## src/rtl/ser_frame_tx.sv

```systemverilog
// MSB-first parallel-to-serial frame transmitter with frame strobe and done pulse.
// Define SER_FRAME_TX_PARITY_EN to append an even-parity bit to every frame.
module ser_frame_tx #(
  parameter int WIDTH = 8
) (
  input  logic             clk,
  input  logic             rst,
  input  logic [WIDTH-1:0] data_in,
  input  logic             load,
  output logic             ready,
  output logic             sdo,
  output logic             sframe,
  output logic             done
);

  localparam int CW = $clog2(WIDTH + 1);

  localparam logic [1:0] S_IDLE  = 2'd0;
  localparam logic [1:0] S_SHIFT = 2'd1;
  localparam logic [1:0] S_DONE  = 2'd2;
`ifdef SER_FRAME_TX_PARITY_EN
  localparam logic [1:0] S_PAR   = 2'd3;
  logic par_q;
`endif

  logic [1:0]       state;
  logic [WIDTH-1:0] sreg;
  logic [CW-1:0]    cnt;
  logic             accept;

  assign accept = load & ready;
  // The shift register is zero whenever no frame bit is on the line, so its MSB is sdo directly.
  assign sdo = sreg[WIDTH-1];

  always_ff @(posedge clk or negedge rst) begin
    if (!rst) begin
      state  <= S_IDLE;
      sreg   <= '0;
      cnt    <= '0;
      ready  <= 1'b1;
      sframe <= 1'b0;
      done   <= 1'b0;
`ifdef SER_FRAME_TX_PARITY_EN
      par_q  <= 1'b0;
`endif
    end else begin
      done <= 1'b0;
      case (state)
        S_IDLE, S_DONE: begin
          if (accept) begin
            state  <= S_SHIFT;
            sreg   <= data_in;
            cnt    <= CW'(WIDTH - 1);
            ready  <= 1'b0;
            sframe <= 1'b1;
`ifdef SER_FRAME_TX_PARITY_EN
            par_q  <= ^data_in;
`endif
          end else begin
            state <= S_IDLE;
          end
        end
        S_SHIFT: begin
          if (cnt == '0) begin
`ifdef SER_FRAME_TX_PARITY_EN
            // Parity rides out through the same MSB flop as the data bits.
            state <= S_PAR;
            sreg  <= {par_q, {(WIDTH-1){1'b0}}};
`else
            state  <= S_DONE;
            sreg   <= '0;
            ready  <= 1'b1;
            sframe <= 1'b0;
            done   <= 1'b1;
`endif
          end else begin
            sreg <= {sreg[WIDTH-2:0], 1'b0};
            cnt  <= cnt - 1'b1;
          end
        end
`ifdef SER_FRAME_TX_PARITY_EN
        S_PAR: begin
          state  <= S_DONE;
          sreg   <= '0;
          ready  <= 1'b1;
          sframe <= 1'b0;
          done   <= 1'b1;
        end
`endif
        default: begin
          state  <= S_IDLE;
          sreg   <= '0;
          ready  <= 1'b1;
          sframe <= 1'b0;
        end
      endcase
    end
  end

endmodule
```

## config.mk

```make
export PLATFORM = ihp-sg13g2
export DESIGN_NAME = ser_frame_tx
export DESIGN_NICKNAME = d
export VERILOG_FILES = /design/src/rtl/ser_frame_tx.sv
export SDC_FILE = /design/constraint.sdc
export NUM_CORES = 1
export LEC_CHECK = 0
export ABC_AREA = 1
export BUFFER_PORTS_ARGS = -buffer_cell sg13g2_buf_1
export CAP_MARGIN = 10
export CORE_AREA = 24 24 87 90
export CTS_CLUSTER_SIZE = 5
export DETAILED_ROUTE_END_ITERATION = 6
export DIE_AREA = 0 0 111 114
export PLACE_DENSITY = 0.58
export SYNTH_ARGS = -nofsm -noshare
export SYNTH_HDL_FRONTEND = slang
export SYNTH_SLANG_ARGS = --single-unit
```

## constraint.sdc

```tcl
create_clock -name clk -period 1.05 [get_ports clk]
set_input_delay 0.21 -clock clk [delete_from_list [all_inputs] [get_ports clk]]
set_output_delay 0.21 -clock clk [all_outputs]
set_load 0.05 [all_outputs]
```

# ---- Word-level counts from Yosys, hierarchy flattened
# Cells that the tools add are included.
dict set report op_classes {
  addsub 1
  reduce_logical 6
  n_bitwise 1
  mux 17
  n_eq_ne 5
}
# cell n
set op_table {}
lappend op_table {{$mux 8} 2}
lappend op_table {{$pmux 8 s2} 1}
lappend op_table {{$mux 4} 2}
lappend op_table {{$pmux 4 s2} 1}
lappend op_table {{$mux 1} 7}
lappend op_table {{$ne 2x2->1 const B} 3}
lappend op_table {{$logic_not 4->1} 1}
lappend op_table {{$pmux 1 s2} 2}
lappend op_table {{$pmux 2 s2} 1}
lappend op_table {{$sub 4x1->4 const B} 1}
lappend op_table {{$reduce_and 3->1} 1}
lappend op_table {{$eq 2x1->1 const B} 1}
lappend op_table {{$eq 2x2->1 const B} 1}
lappend op_table {{$logic_not 2->1} 1}
lappend op_table {{$mux 2} 1}
lappend op_table {{$reduce_and 2->1} 1}
lappend op_table {{$reduce_bool 2->1} 1}
lappend op_table {{$reduce_or 2->1} 1}
lappend op_table {{$and 1x1->1} 1}
dict set report totals {
  wordCells 36
  register_bits 17
  out_inout_bits 4
  in_bits 11
}

# ---- Longest topological paths before layout
# Gate-level depths: netlist of the first run.
dict set report depth {
  depth_word 4
  ltp_mapped 8
}

# ---- Worst setup path after synthesis of the first run
# No wires, ideal clock.
dict set report synth_timing {
  path_type {register to register}
  startpoint {register ready}
  endpoint {register sframe}
  path_slack_ns 0.162
  t_arrival_ns 0.767
  stages_incl_launch_ff 7
  n_path_buf 0
  setup_time_ns 0.121
  cell_sequence {dfrbpq_1 -> inv_1 -> a21oi_2 -> inv_2 -> nand2_1 -> nand2_1 -> nand2_1}
}
dict set report synth_via {
  elab_chain_cells 3
}
# item line
set synth_rtl {}
lappend synth_rtl {{start: declaration} 10} ;# output logic ready,
lappend synth_rtl {{start signal: assignment} 40} ;# ready <= 1'b1;
lappend synth_rtl {{start signal: assignment} 54} ;# ready <= 1'b0;
lappend synth_rtl {{start signal: assignment} 72} ;# ready <= 1'b1;
lappend synth_rtl {{$and 1x1->1} 31} ;# assign accept = load & ready;
lappend synth_rtl {{$ne 2x2->1 (no source line)} --}
lappend synth_rtl {{$reduce_and 2->1 (no source line)} --}
lappend synth_rtl {{end signal: assignment} 41} ;# sframe <= 1'b0;
lappend synth_rtl {{end signal: assignment} 55} ;# sframe <= 1'b1;
lappend synth_rtl {{end signal: assignment} 73} ;# sframe <= 1'b0;
lappend synth_rtl {{end: declaration} 12} ;# output logic sframe,
# No other way between the ends.
# A chain may end at the register's enable or synchronous reset.

# ---- Final worst setup path of the first run
dict set report layout_timing {
  startpoint {register state[0]}
  endpoint {register sreg[5]}
}
dict set report layout_via {
  elab_chain_cells 3
  word_cells_on_any_way 6
}
# item line
set layout_rtl {}
lappend layout_rtl {{start: declaration} 26} ;# logic [1:0] state;
lappend layout_rtl {{start signal: assignment} 37} ;# state <= S_IDLE;
lappend layout_rtl {{start signal: assignment} 51} ;# state <= S_SHIFT;
lappend layout_rtl {{start signal: assignment} 60} ;# state <= S_IDLE;
lappend layout_rtl {{$eq 2x2->1 or $logic_not 2->1 (tied branches)} 48} ;# case (state)
lappend layout_rtl {{$reduce_or 2->1} 48}
lappend layout_rtl {{$pmux 8 s2 or $ne 2x2->1 (tied branches)} --}
lappend layout_rtl {{end signal: assignment} 52} ;# sreg <= data_in;
lappend layout_rtl {{end signal: assignment} 77} ;# sreg <= {sreg[WIDTH-2:0], 1'b0};
lappend layout_rtl {{end: declaration} 27} ;# logic [WIDTH-1:0] sreg;
# Several ways; a longest one is shown, not always the timed one.

==> flow_summary_export.csv, run 1 <==
group,metric,value,unit
outcome,result_of_the_run,"completed",
run,cap_viol_max_count,0,
timing,slew_viols_final,0,
global_route,antenna_found_initial,0,
timing,fin_crit,0.923,ns
critical_path,crit_path_end,"sreg[5]",
place,placement.cell_area,1580,sq um
floorplan,die_height,114,um
clock_tree,max_buffers_root_to_sink,2,
global_route,grt-ovfl-total,0,
logic_synthesis,synth_top_area_cells,"sg13g2_dfrbpq_1 (57%), sg13g2_a21oi_1 (9.3%), sg13g2_nand2_1 (8.9%)",
critical_path,worst_r2r_startpoint,"state[0]",
place,io_buffers,14,
timing,max_freq,1.08,GHz
clock_tree,cts_tree,"done",
clock_tree,worst_skew_pair.late_latency,0.19,ns
logic_synthesis,post-synth-top-area-fraction,56.7,%
clock_tree,path_clk_slew,0.06,ns
timing,timing.final.crit_share,87.9,%
min_path,holdCritPathClass,"primary input to flop",
logic_synthesis,ys_warnings,1,
timing,fin_tns_setup,0,ns
detailed_routing,drc,0,
floorplan,number_of_tap_instances,0,
clock_tree,cts.hold.buffers_added,0,
floorplan,floorplan.initialDensity,38.6,%
critical_path,cp_max_fo,6,
floorplan,design.core.area,3800,sq um
detailed_routing,dr.first_iter.drc_count,25,
timing,clock-skew-final,0.00499,ns
cells_and_area,num-nets-final,127,
logic_synthesis,netlist-cell-type-count,16,
critical_path,reg2regPathDepth,5,
global_route,gr-usage-metal3,5.34,%
clock_tree,cts_repair_resize_count,0,
power_and_ir_drop,share_comb_of_total_power,32.8,%
cells_and_area,layout-drive-gt1-share,11.1,%
place,gpl.final_weighted_congestion,0.497,
critical_path,worstSetupPathType,"flop to flop",
clock_tree,cts_root_buffer,"sg13g2_buf_2",
place,hpwlAfterDp,1900,um
logic_synthesis,ys_seq_elements,17,
critical_path,setup.worst_path.start_class,"flop",
power_and_ir_drop,power_switching,0.787,mW
logic_synthesis,synth_sequential_area_ratio,56.7,%
critical_path,cp-startpoint,"state[0]",
floorplan,die_width,111,um
detailed_routing,avgViaCountPerCell,5.58,
timing,worst_slew_margin_rel,90.6,%
cells_and_area,diodes,0,
detailed_routing,routed_wire_length_per_instance,20.3,um
power_and_ir_drop,vdd.ir_drop.worst,8270,uV
cells_and_area,summed_area_of_non_filler_cells_in_the_final_layout,1640,sq um
power_and_ir_drop,power_density,1480,nW/um^2
floorplan,design.portCount,15,
timing,drv_fanout,0,
power_and_ir_drop,sequentialPowerShare,56.9,%
timing,unrepaired_setup_endpoints_after_global_routing,"false",
floorplan,die-area,12700,sq um
global_route,grt_most_used_layer,"Metal2",
clock_tree,postCtsSetupRepairBufs,0,
global_route,first_global_vias,683,
critical_path,r2r_setup_slack,0.13,ns
global_route,grt_util_metal2,7.10,%
timing,final-setup-viol-count,0,
timing,hold_violations,0,
critical_path,timing.critical_path.required,1.12,ns
global_route,grt_start_max_net_pins,9,
clock_tree,numCtsBuffers,5,
cells_and_area,area.growth.synth_to_final,11.9,%
global_route,grt_pass1_wl,4030,um
critical_path,crit_arrival,0.99,ns
timing,timing_worst_slew_pin_value,0.235,ns
logic_synthesis,synthDominantAreaCellType,"sg13g2_dfrbpq_1",
clock_tree,clkSinkCount,17,
power_and_ir_drop,p_sw_share,32.4,%
global_route,metal4_grt_util,0,%
global_route,track_usage,3.06,%
power_and_ir_drop,pwr-share-clk,10.2,%
logic_synthesis,mappedNetlistArea,1470,sq um
detailed_routing,route.final.wire_length,2380,um
detailed_routing,drt.antenna.violating_nets,0,
critical_path,crit_path_end_kind,"flop",
detailed_routing,vias,653,
logic_synthesis,postSynthCellCount,90,
critical_path,worst_r2r_endpoint,"sreg[5]",
floorplan,floorplan.rows,16,
logic_synthesis,syn_nets,101,
clock_tree,cts_max_level,2,
power_and_ir_drop,internal-power,1.64,mW
detailed_routing,first_pass_iters,4,
logic_synthesis,postSynthAreaPerCell,16.3,sq um
power_and_ir_drop,power_leakage,140,nW
## layout by cell type, fill, tap and decap left out
cell and n:
sg13g2_a21oi_1 15, sg13g2_a21oi_2 1, sg13g2_buf_1 22, sg13g2_buf_2 5, sg13g2_dfrbpq_1 17, sg13g2_inv_1 8, sg13g2_inv_2 1, sg13g2_inv_4 1
sg13g2_inv_8 1, sg13g2_nand2_1 18, sg13g2_nand2_2 2, sg13g2_nand3_1 14, sg13g2_nor2_1 9, sg13g2_nor2_2 2, sg13g2_o21ai_1 1
## final cells by class
type | instances | area, sq um
fill | 247 | 2160
timing repair buffer | 22 | 160
multi-input combinational | 62 | 526
sequential | 17 | 833
clock buffer | 5 | 45.4
inverter | 8 | 63.5
clock inverter | 3 | 16.3
## registers in the layout, indices dropped and copies added, names as in the netlist
register / flops
state: 2
sreg: 8
ready: 1
cnt: 4
sframe: 1
done: 1
## through the flow
step	hold WS [ns]	setup WS (ns)	utilization (%)	std cells	power, mW
2_1_floorplan	0.266	0.162	-	90	2.04
3_3_place_gp	0.277	0.178	41.6	109	2.20
3_5_place_dp	0.289	0.148	41.6	109	2.21
4_1_cts	0.183	0.122	43.2	117	2.46
5_1_grt	0.163	0.0534	43.2	117	2.61
6_report	0.191	0.127	43.2	117	2.43
## per-layer routing
layer	part of all wire, %	routed length [um]
Metal2	52	1230
Metal3	48	1140
Metal4	0.55	13
Metal5	0	0
## kinds of logic after synthesis
family,Yosys count,share of synthesized area [%]
AOI/OAI and AO/OA,17,10.9
buffers and inverters,11,7.53
DFF,17,56.7
and+or+nand+nor,45,24.9
## Yosys cell counts
master           number
sg13g2_nand2_1       18
sg13g2_inv_2          1
sg13g2_a21oi_2        1
sg13g2_nand2_2        2
sg13g2_buf_2          1
sg13g2_nand3_1       14
sg13g2_inv_4          1
sg13g2_buf_4          1
sg13g2_buf_8          1
sg13g2_nor2_1         9
sg13g2_nor2_2         2
sg13g2_inv_8          1
sg13g2_inv_1          5
sg13g2_dfrbpq_1      17
sg13g2_a21oi_1       15
sg13g2_o21ai_1        1
## power groups by stage
stage	logic [mW]	registers, mW	clock network, mW
after global placement	0.802	1.40	0
after CTS	0.811	1.39	0.260
after detailed placement	0.804	1.40	0
after global routing	0.911	1.41	0.292
final	0.798	1.38	0.249
after floorplan	0.594	1.45	0
## critical path, stage by stage, from the launching register on
cell and delay, ns:
sg13g2_dfrbpq_1 0.26, sg13g2_inv_8 0.04, sg13g2_nor2_2 0.13, sg13g2_buf_1 0.17, sg13g2_nand3_1 0.11, sg13g2_a21oi_1 0.08
## worst min path at each step
stage               slack (ns)       start       to  depth (start not counted)
floorplan                 0.27       ready    ready                          2
global placement          0.28      sframe   sframe                          2
detailed placement        0.29      sframe   sframe                          2
CTS                       0.18  data_in[0]  sreg[0]                          3
global route              0.16  data_in[0]  sreg[0]                          3
finish                    0.19  data_in[0]  sreg[0]                          3
Note: power is estimated with default switching activity, not from simulation.
==> run 2, diff against run 1 <==
==> constraint.sdc (replaced) <==
create_clock -name clk -period 1.05 [get_ports clk]
set_input_delay 0.105 -clock clk [delete_from_list [all_inputs] [get_ports clk]]
set_output_delay 0.105 -clock clk [all_outputs]
set_load 0.05 [all_outputs]
==> run 2 against run 1 <==
Clock power increased by 2%. Largest power group unchanged. Count of clock-buffer cells in the layout unchanged. Combinational power is 2% higher. Sequential cell count did not move. Largest cell class unchanged. Global-route usage rose by 0.12 points. Highest routed layer unchanged. Worst setup slack improved by 0.0040 ns. Sequential power barely moved. Die area unchanged. Cell count unchanged. Fmax up 0.43%. Total power rose by 0.72%. Routed wire length increased by 5.3%.
==> flow_summary_export.csv, run 2 (synthesis results as in run 1) <==
group,metric,value,unit
timing,unrepaired_setup_endpoints_after_global_routing,"false",
clock_tree,postCtsSetupRepairBufs,0,
critical_path,r2r_setup_slack,0.13,ns
floorplan,number_of_tap_instances,0,
timing,final-setup-viol-count,0,
place,io_buffers,14,
power_and_ir_drop,vdd.ir_drop.worst,8360,uV
timing,worst_slew_margin_rel,90.3,%
place,placement.cell_area,1580,sq um
detailed_routing,avgViaCountPerCell,5.66,
clock_tree,path_clk_slew,0.05,ns
cells_and_area,filler_cell_count,247,
cells_and_area,num-nets-final,127,
power_and_ir_drop,power_leakage,139,nW
floorplan,floorplan.rows,16,
timing,fin_crit,0.919,ns
cells_and_area,diodes,0,
cells_and_area,layout_commonest_cell,"sg13g2_buf_1",
detailed_routing,drt.antenna.violating_nets,0,
clock_tree,cts_root_buffer,"sg13g2_buf_2",
floorplan,design.portCount,15,
critical_path,timing.critical_path.slowest_stage_cell,"sg13g2_dfrbpq_1",
place,hpwlAfterDp,1930,um
timing,drv_fanout,0,
place,gpl.final_weighted_congestion,0.497,
floorplan,die-area,12700,sq um
critical_path,crit_arrival,0.98,ns
critical_path,critical_path_buf_inv_count,2,
detailed_routing,route.final.wire_length,2500,um
cells_and_area,max_flop_register,"sreg",
timing,hold_violations,0,
critical_path,crit_path_end_kind,"flop",
run,cap_viol_max_count,0,
cells_and_area,most-common-layout-cells,"sg13g2_buf_1 (22), sg13g2_nand2_1 (18), sg13g2_dfrbpq_1 (17)",
floorplan,floorplan.initialDensity,38.6,%
timing,timing.final.crit_share,87.5,%
critical_path,cp_cell_sequence,"inv_8 -> nor2_2 -> buf_1 -> nand3_1 -> a21oi_1",
clock_tree,cts_tree,"done",
clock_tree,max_buffers_root_to_sink,2,
detailed_routing,dr.first_iter.drc_count,56,
clock_tree,cts_repair_resize_count,0,
timing,clock-skew-final,0.0114,ns
cells_and_area,largest_registers,"sreg: 8 flops, cnt: 4 flops, state: 2 flops",
timing,slew_viols_final,0,
detailed_routing,first_pass_iters,4,
global_route,track_usage,3.17,%
detailed_routing,vias,662,
power_and_ir_drop,power_density,1490,nW/um^2
outcome,result_of_the_run,"completed",
critical_path,critPathMaxStageDelay,0.26,ns
cells_and_area,area.growth.synth_to_final,11.9,%
floorplan,die_height,114,um
critical_path,setup.worst_path.start_class,"flop",
detailed_routing,drc,0,
floorplan,die_width,111,um
global_route,grt_pass1_wl,4250,um
clock_tree,cts.hold.buffers_added,0,
clock_tree,clkSinkCount,17,
floorplan,design.core.area,3800,sq um
min_path,holdCritPathClass,"primary input to flop",
cells_and_area,largest_reg_flops,8,
global_route,antenna_found_initial,0,
global_route,grt-ovfl-total,0,
timing,fin_tns_setup,0,ns
critical_path,worstSetupPathType,"flop to flop",
global_route,grt_start_max_net_pins,9,
timing,max_freq,1.09,GHz
critical_path,timing.critical_path.required,1.11,ns
clock_tree,numCtsBuffers,5,
timing,timing_worst_slew_pin_value,0.244,ns
global_route,first_global_vias,701,
clock_tree,cts_max_level,2,
cells_and_area,layout-drive-gt1-share,11.1,%
detailed_routing,routed_wire_length_per_instance,21.4,um
cells_and_area,sequential_cell_area,833,sq um
clock_tree,worst_skew_pair.late_latency,0.19,ns
critical_path,cp_max_fo,6,
cells_and_area,area_taken_by_multi_input_logic_gates,526,sq um
critical_path,cpLargestDelayFamily,"flip-flops",
cells_and_area,summed_area_of_non_filler_cells_in_the_final_layout,1640,sq um
==> run 2: layout make-up <==
| class | count | share of cell area, % |
|---|---|---|
| Multi-Input combinational cell | 62 | 32.0 |
| Inverter | 8 | 3.86 |
| Sequential cell | 17 | 50.7 |
| Clock buffer | 5 | 2.76 |
| Timing Repair Buffer | 22 | 9.71 |
| Clock inverter | 3 | 0.993 |
==> run 2: power by group <==
group / switching, mW / internal (mW) / total (mW)
sequential: 0.112 / 1.27 / 1.38
combinational: 0.542 / 0.268 / 0.810
clock: 0.151 / 0.103 / 0.254
==> run 2: through the flow <==
step | hold WS (ns) | power (mW) | cells | utilization, % | setup slack (ns)
after CTS | 0.0923 | 2.46 | 117 | 43.2 | 0.132
after global routing | 0.0796 | 2.63 | 117 | 43.2 | 0.0452
after global placement | 0.277 | 2.20 | 109 | 41.6 | 0.177
final | 0.0967 | 2.45 | 117 | 43.2 | 0.131
after floorplan | 0.202 | 2.04 | 90 | - | 0.162
after detailed placement | 0.282 | 2.21 | 109 | 41.6 | 0.155
==> run 2: final timing paths <==
path                            end       start  depth (start not counted)
hold reg to reg               ready       ready                          2
max in group asynchronous  state[0]         rst                          2
hold / removal              sreg[0]  data_in[0]                          3
setup / recovery            sreg[7]    state[0]                          5
min in group asynchronous   sreg[1]         rst                          1
setup reg to reg            sreg[7]    state[0]                          5
==> run 2: routing by layer <==
metal   global-route usage [%]  vias up  wire, um
Metal5                       0        -         0
Metal4                       0        0        15
Metal3                    5.40        6      1170
Metal2                    7.56      296      1320
Metal1                       -      360         -
==> run 2: worst reg2reg max path, stage by stage (launching register included) <==
cell and delay [ns]:
sg13g2_dfrbpq_1 0.26, sg13g2_inv_8 0.04, sg13g2_nor2_2 0.13, sg13g2_buf_1 0.18, sg13g2_nand3_1 0.11, sg13g2_a21oi_1 0.08
==> run 3, diff against run 2 <==
Settings changed: ABC_AREA 1 to unset, PLACE_DENSITY 0.58 to 0.57.
==> run 3 against run 2 <==
Clock skew fell by 0.0076 ns. Cell area shrank 1.9%. Critical path type unchanged. Total power fell by 3.6%.
==> flow_summary_export.csv, run 3 <==
group,metric,value,unit
logic_synthesis,netlist_top_cells_count,"sg13g2_dfrbpq_1 (17), sg13g2_a22oi_1 (10), sg13g2_inv_1 (10), sg13g2_nand3_1 (8), sg13g2_o21ai_1 (8)",
floorplan,die-area,12700,sq um
logic_synthesis,post-synth-top-area-fraction,58.0,%
global_route,grt_pass1_wl,4000,um
floorplan,number_of_tap_instances,0,
cells_and_area,layout_commonest_cell,"sg13g2_buf_1",
timing,max_freq,1.08,GHz
detailed_routing,routed_wire_length_per_instance,22.8,um
logic_synthesis,synthDominantAreaCellType,"sg13g2_dfrbpq_1",
critical_path,cp_max_fo,8,
clock_tree,numCtsBuffers,5,
floorplan,design.core.area,3800,sq um
critical_path,worstSetupPathType,"flop to flop",
detailed_routing,drc,0,
outcome,result_of_the_run,"completed",
clock_tree,cts_tree,"done",
place,io_buffers,14,
clock_tree,worst_skew_pair.late_latency,0.18,ns
clock_tree,cts_root_buffer,"sg13g2_buf_2",
place,dpl.cell_count,99,
power_and_ir_drop,power_leakage,142,nW
critical_path,timing.critical_path.slowest_stage_cell,"sg13g2_or4_1",
floorplan,die_width,111,um
logic_synthesis,ys_seq_elements,17,
clock_tree,cts.hold.buffers_added,0,
logic_synthesis,dominant_cell_by_count_in_the_synthesized_netlist,"sg13g2_dfrbpq_1",
timing,drv_fanout,0,
run,cap_viol_max_count,0,
global_route,antenna_found_initial,0,
logic_synthesis,syn_nets,93,
logic_synthesis,netlist-cell-type-count,19,
place,hpwlAfterDp,1830,um
floorplan,design.portCount,15,
timing,final-setup-viol-count,0,
clock_tree,postCtsSetupRepairBufs,0,
timing,fin_crit,0.928,ns
clock_tree,max_buffers_root_to_sink,2,
timing,worst_slew_margin_rel,88.4,%
timing,timing.final.crit_share,88.4,%
floorplan,floorplan.initialDensity,37.7,%
floorplan,floorplan.rows,16,
critical_path,timing.critical_path.required,1.11,ns
cells_and_area,largest_registers,"sreg: 8 flops, cnt: 4 flops, state: 2 flops",
timing,clock-skew-final,0.00379,ns
cells_and_area,max_flop_register,"sreg",
logic_synthesis,synth_top_flop_cell,"sg13g2_dfrbpq_1",
clock_tree,path_clk_slew,0.05,ns
cells_and_area,largest_reg_flops,8,
clock_tree,clkSinkCount,17,
logic_synthesis,ys_warnings,1,
timing,unrepaired_setup_endpoints_after_global_routing,"false",
detailed_routing,dr.first_iter.drc_count,28,
cells_and_area,layout-drive-gt1-share,9.35,%
critical_path,setup.worst_path.start_class,"flop",
cells_and_area,most-common-layout-cells,"sg13g2_buf_1 (18), sg13g2_dfrbpq_1 (17), sg13g2_inv_1 (13)",
critical_path,cp_cell_sequence,"or4_1 -> buf_1 -> nand2_2 -> a22oi_1",
global_route,track_usage,3.05,%
logic_synthesis,mappedNetlistArea,1440,sq um
timing,holdWs,0.0988,ns
logic_synthesis,postSynthAreaPerCell,17.5,sq um
global_route,first_global_vias,675,
timing,timing_worst_slew_pin_value,0.292,ns
detailed_routing,route.final.wire_length,2440,um
detailed_routing,drt.antenna.violating_nets,0,
detailed_routing,first_pass_iters,4,
cells_and_area,final_cells,107,
timing,slew_viols_final,0,
power_and_ir_drop,power_density,1460,nW/um^2
critical_path,crit_path_end_kind,"flop",
clock_tree,cts_max_level,2,
timing,hold_violations,0,
global_route,grt-ovfl-total,0,
logic_synthesis,synth_top_area_cells,"sg13g2_dfrbpq_1 (58%), sg13g2_a22oi_1 (7.6%), sg13g2_nand3_1 (5.1%)",
detailed_routing,avgViaCountPerCell,5.76,
critical_path,crit_arrival,0.99,ns
critical_path,cp-startpoint,"cnt[0]",
global_route,grt_start_max_net_pins,9,
logic_synthesis,synth_sequential_area_ratio,58.0,%
power_and_ir_drop,vdd.ir_drop.worst,11300,uV
clock_tree,cts_repair_resize_count,0,
cells_and_area,num-nets-final,117,
logic_synthesis,postSynthCellCount,82,
critical_path,critPathMaxStageDelay,0.24,ns
cells_and_area,filler_cell_count,241,
critical_path,reg2regPathDepth,4,
cells_and_area,area.growth.synth_to_final,12.4,%
place,gpl.final_weighted_congestion,0.471,
cells_and_area,diodes,0,
min_path,holdCritPathClass,"primary input to asynchronous set/reset pin",
detailed_routing,vias,616,
floorplan,die_height,114,um
critical_path,worst_r2r_startpoint,"cnt[0]",
timing,fin_tns_setup,0,ns
## run 3: changes by cell type in the layout (fill, tap and decap cells not counted), moves of 4 or more
cell | previous run | this run
sg13g2_o21ai_1 | 1 | 8
sg13g2_a21oi_1 | 15 | 6
sg13g2_nor2_1 | 9 | 4
sg13g2_nand3_1 | 14 | 8
sg13g2_nand2b_1 | 0 | 4
sg13g2_buf_1 | 22 | 18
sg13g2_inv_1 | 8 | 13
sg13g2_nand2_1 | 18 | 2
sg13g2_a22oi_1 | 0 | 10
## run 3: worst max-delay path, delay by kind of cell (launching register included)
family,cells,cell delay (ns)
flip-flops,1,0.23
buffers and inverters,1,0.16
AO/OA/AOI/OAI,1,0.08
AND/OR/NAND/NOR,2,0.33
## run 3: worst paths after layout
| check | endpoint | slack, ns |
|---|---|---|
| min in group clk | sreg[0] | 0.10 |
| max in group asynchronous | done | 0.65 |
| hold / removal | cnt[0] | 0.1 |
| hold reg to reg | cnt[3] | 0.30 |
| setup reg to reg | sframe | 0.12 |
| setup / recovery | sframe | 0.12 |
## run 3: layout make-up
| cell class | instances | area (sq um) | area share (%) |
|---|---|---|---|
| inverter | 11 | 61.7 | 3.82 |
| clock buffer | 5 | 45.4 | 2.81 |
| clock inverter | 3 | 16.3 | 1.01 |
| sequential | 17 | 833 | 51.6 |
| timing repair buffer | 19 | 154 | 9.56 |
| multi-input combinational | 52 | 503 | 31.2 |
## run 3: cells by family after synthesis
group | share of synthesized area [%]
simple gates | 17.6
buf+inv | 6.96
compound gates | 17.4
flops | 58.0
## run 3: per-stage QoR
step	total power [mW]	util [%]	setup WS [ns]	area, sq um
after global routing	2.52	42.4	0.0389	1610
final	2.36	42.4	0.122	1610
after floorplan	1.95	-	0.297	1440
after detailed placement	2.13	40.8	0.141	1550
after global placement	2.12	40.8	0.158	1550
after CTS	2.38	42.4	0.122	1610
## run 3: metal layers
| layer | vias to the layer above | routed length [um] | global-route usage, % | part of all wire [%] |
|---|---|---|---|---|
| Metal5 | - | 0 | 0 | 0 |
| Metal4 | 0 | 30 | 0 | 1.2 |
| Metal3 | 4 | 1090 | 4.92 | 45 |
| Metal2 | 264 | 1320 | 7.64 | 54 |
| Metal1 | 348 | - | - | - |
## run 3: where the power goes
part	internal (mW)	total, mW	switching [mW]
clock	0.103	0.250	0.147
sequential	1.25	1.35	0.100
combinational	0.276	0.760	0.484
total	1.63	2.36	0.731
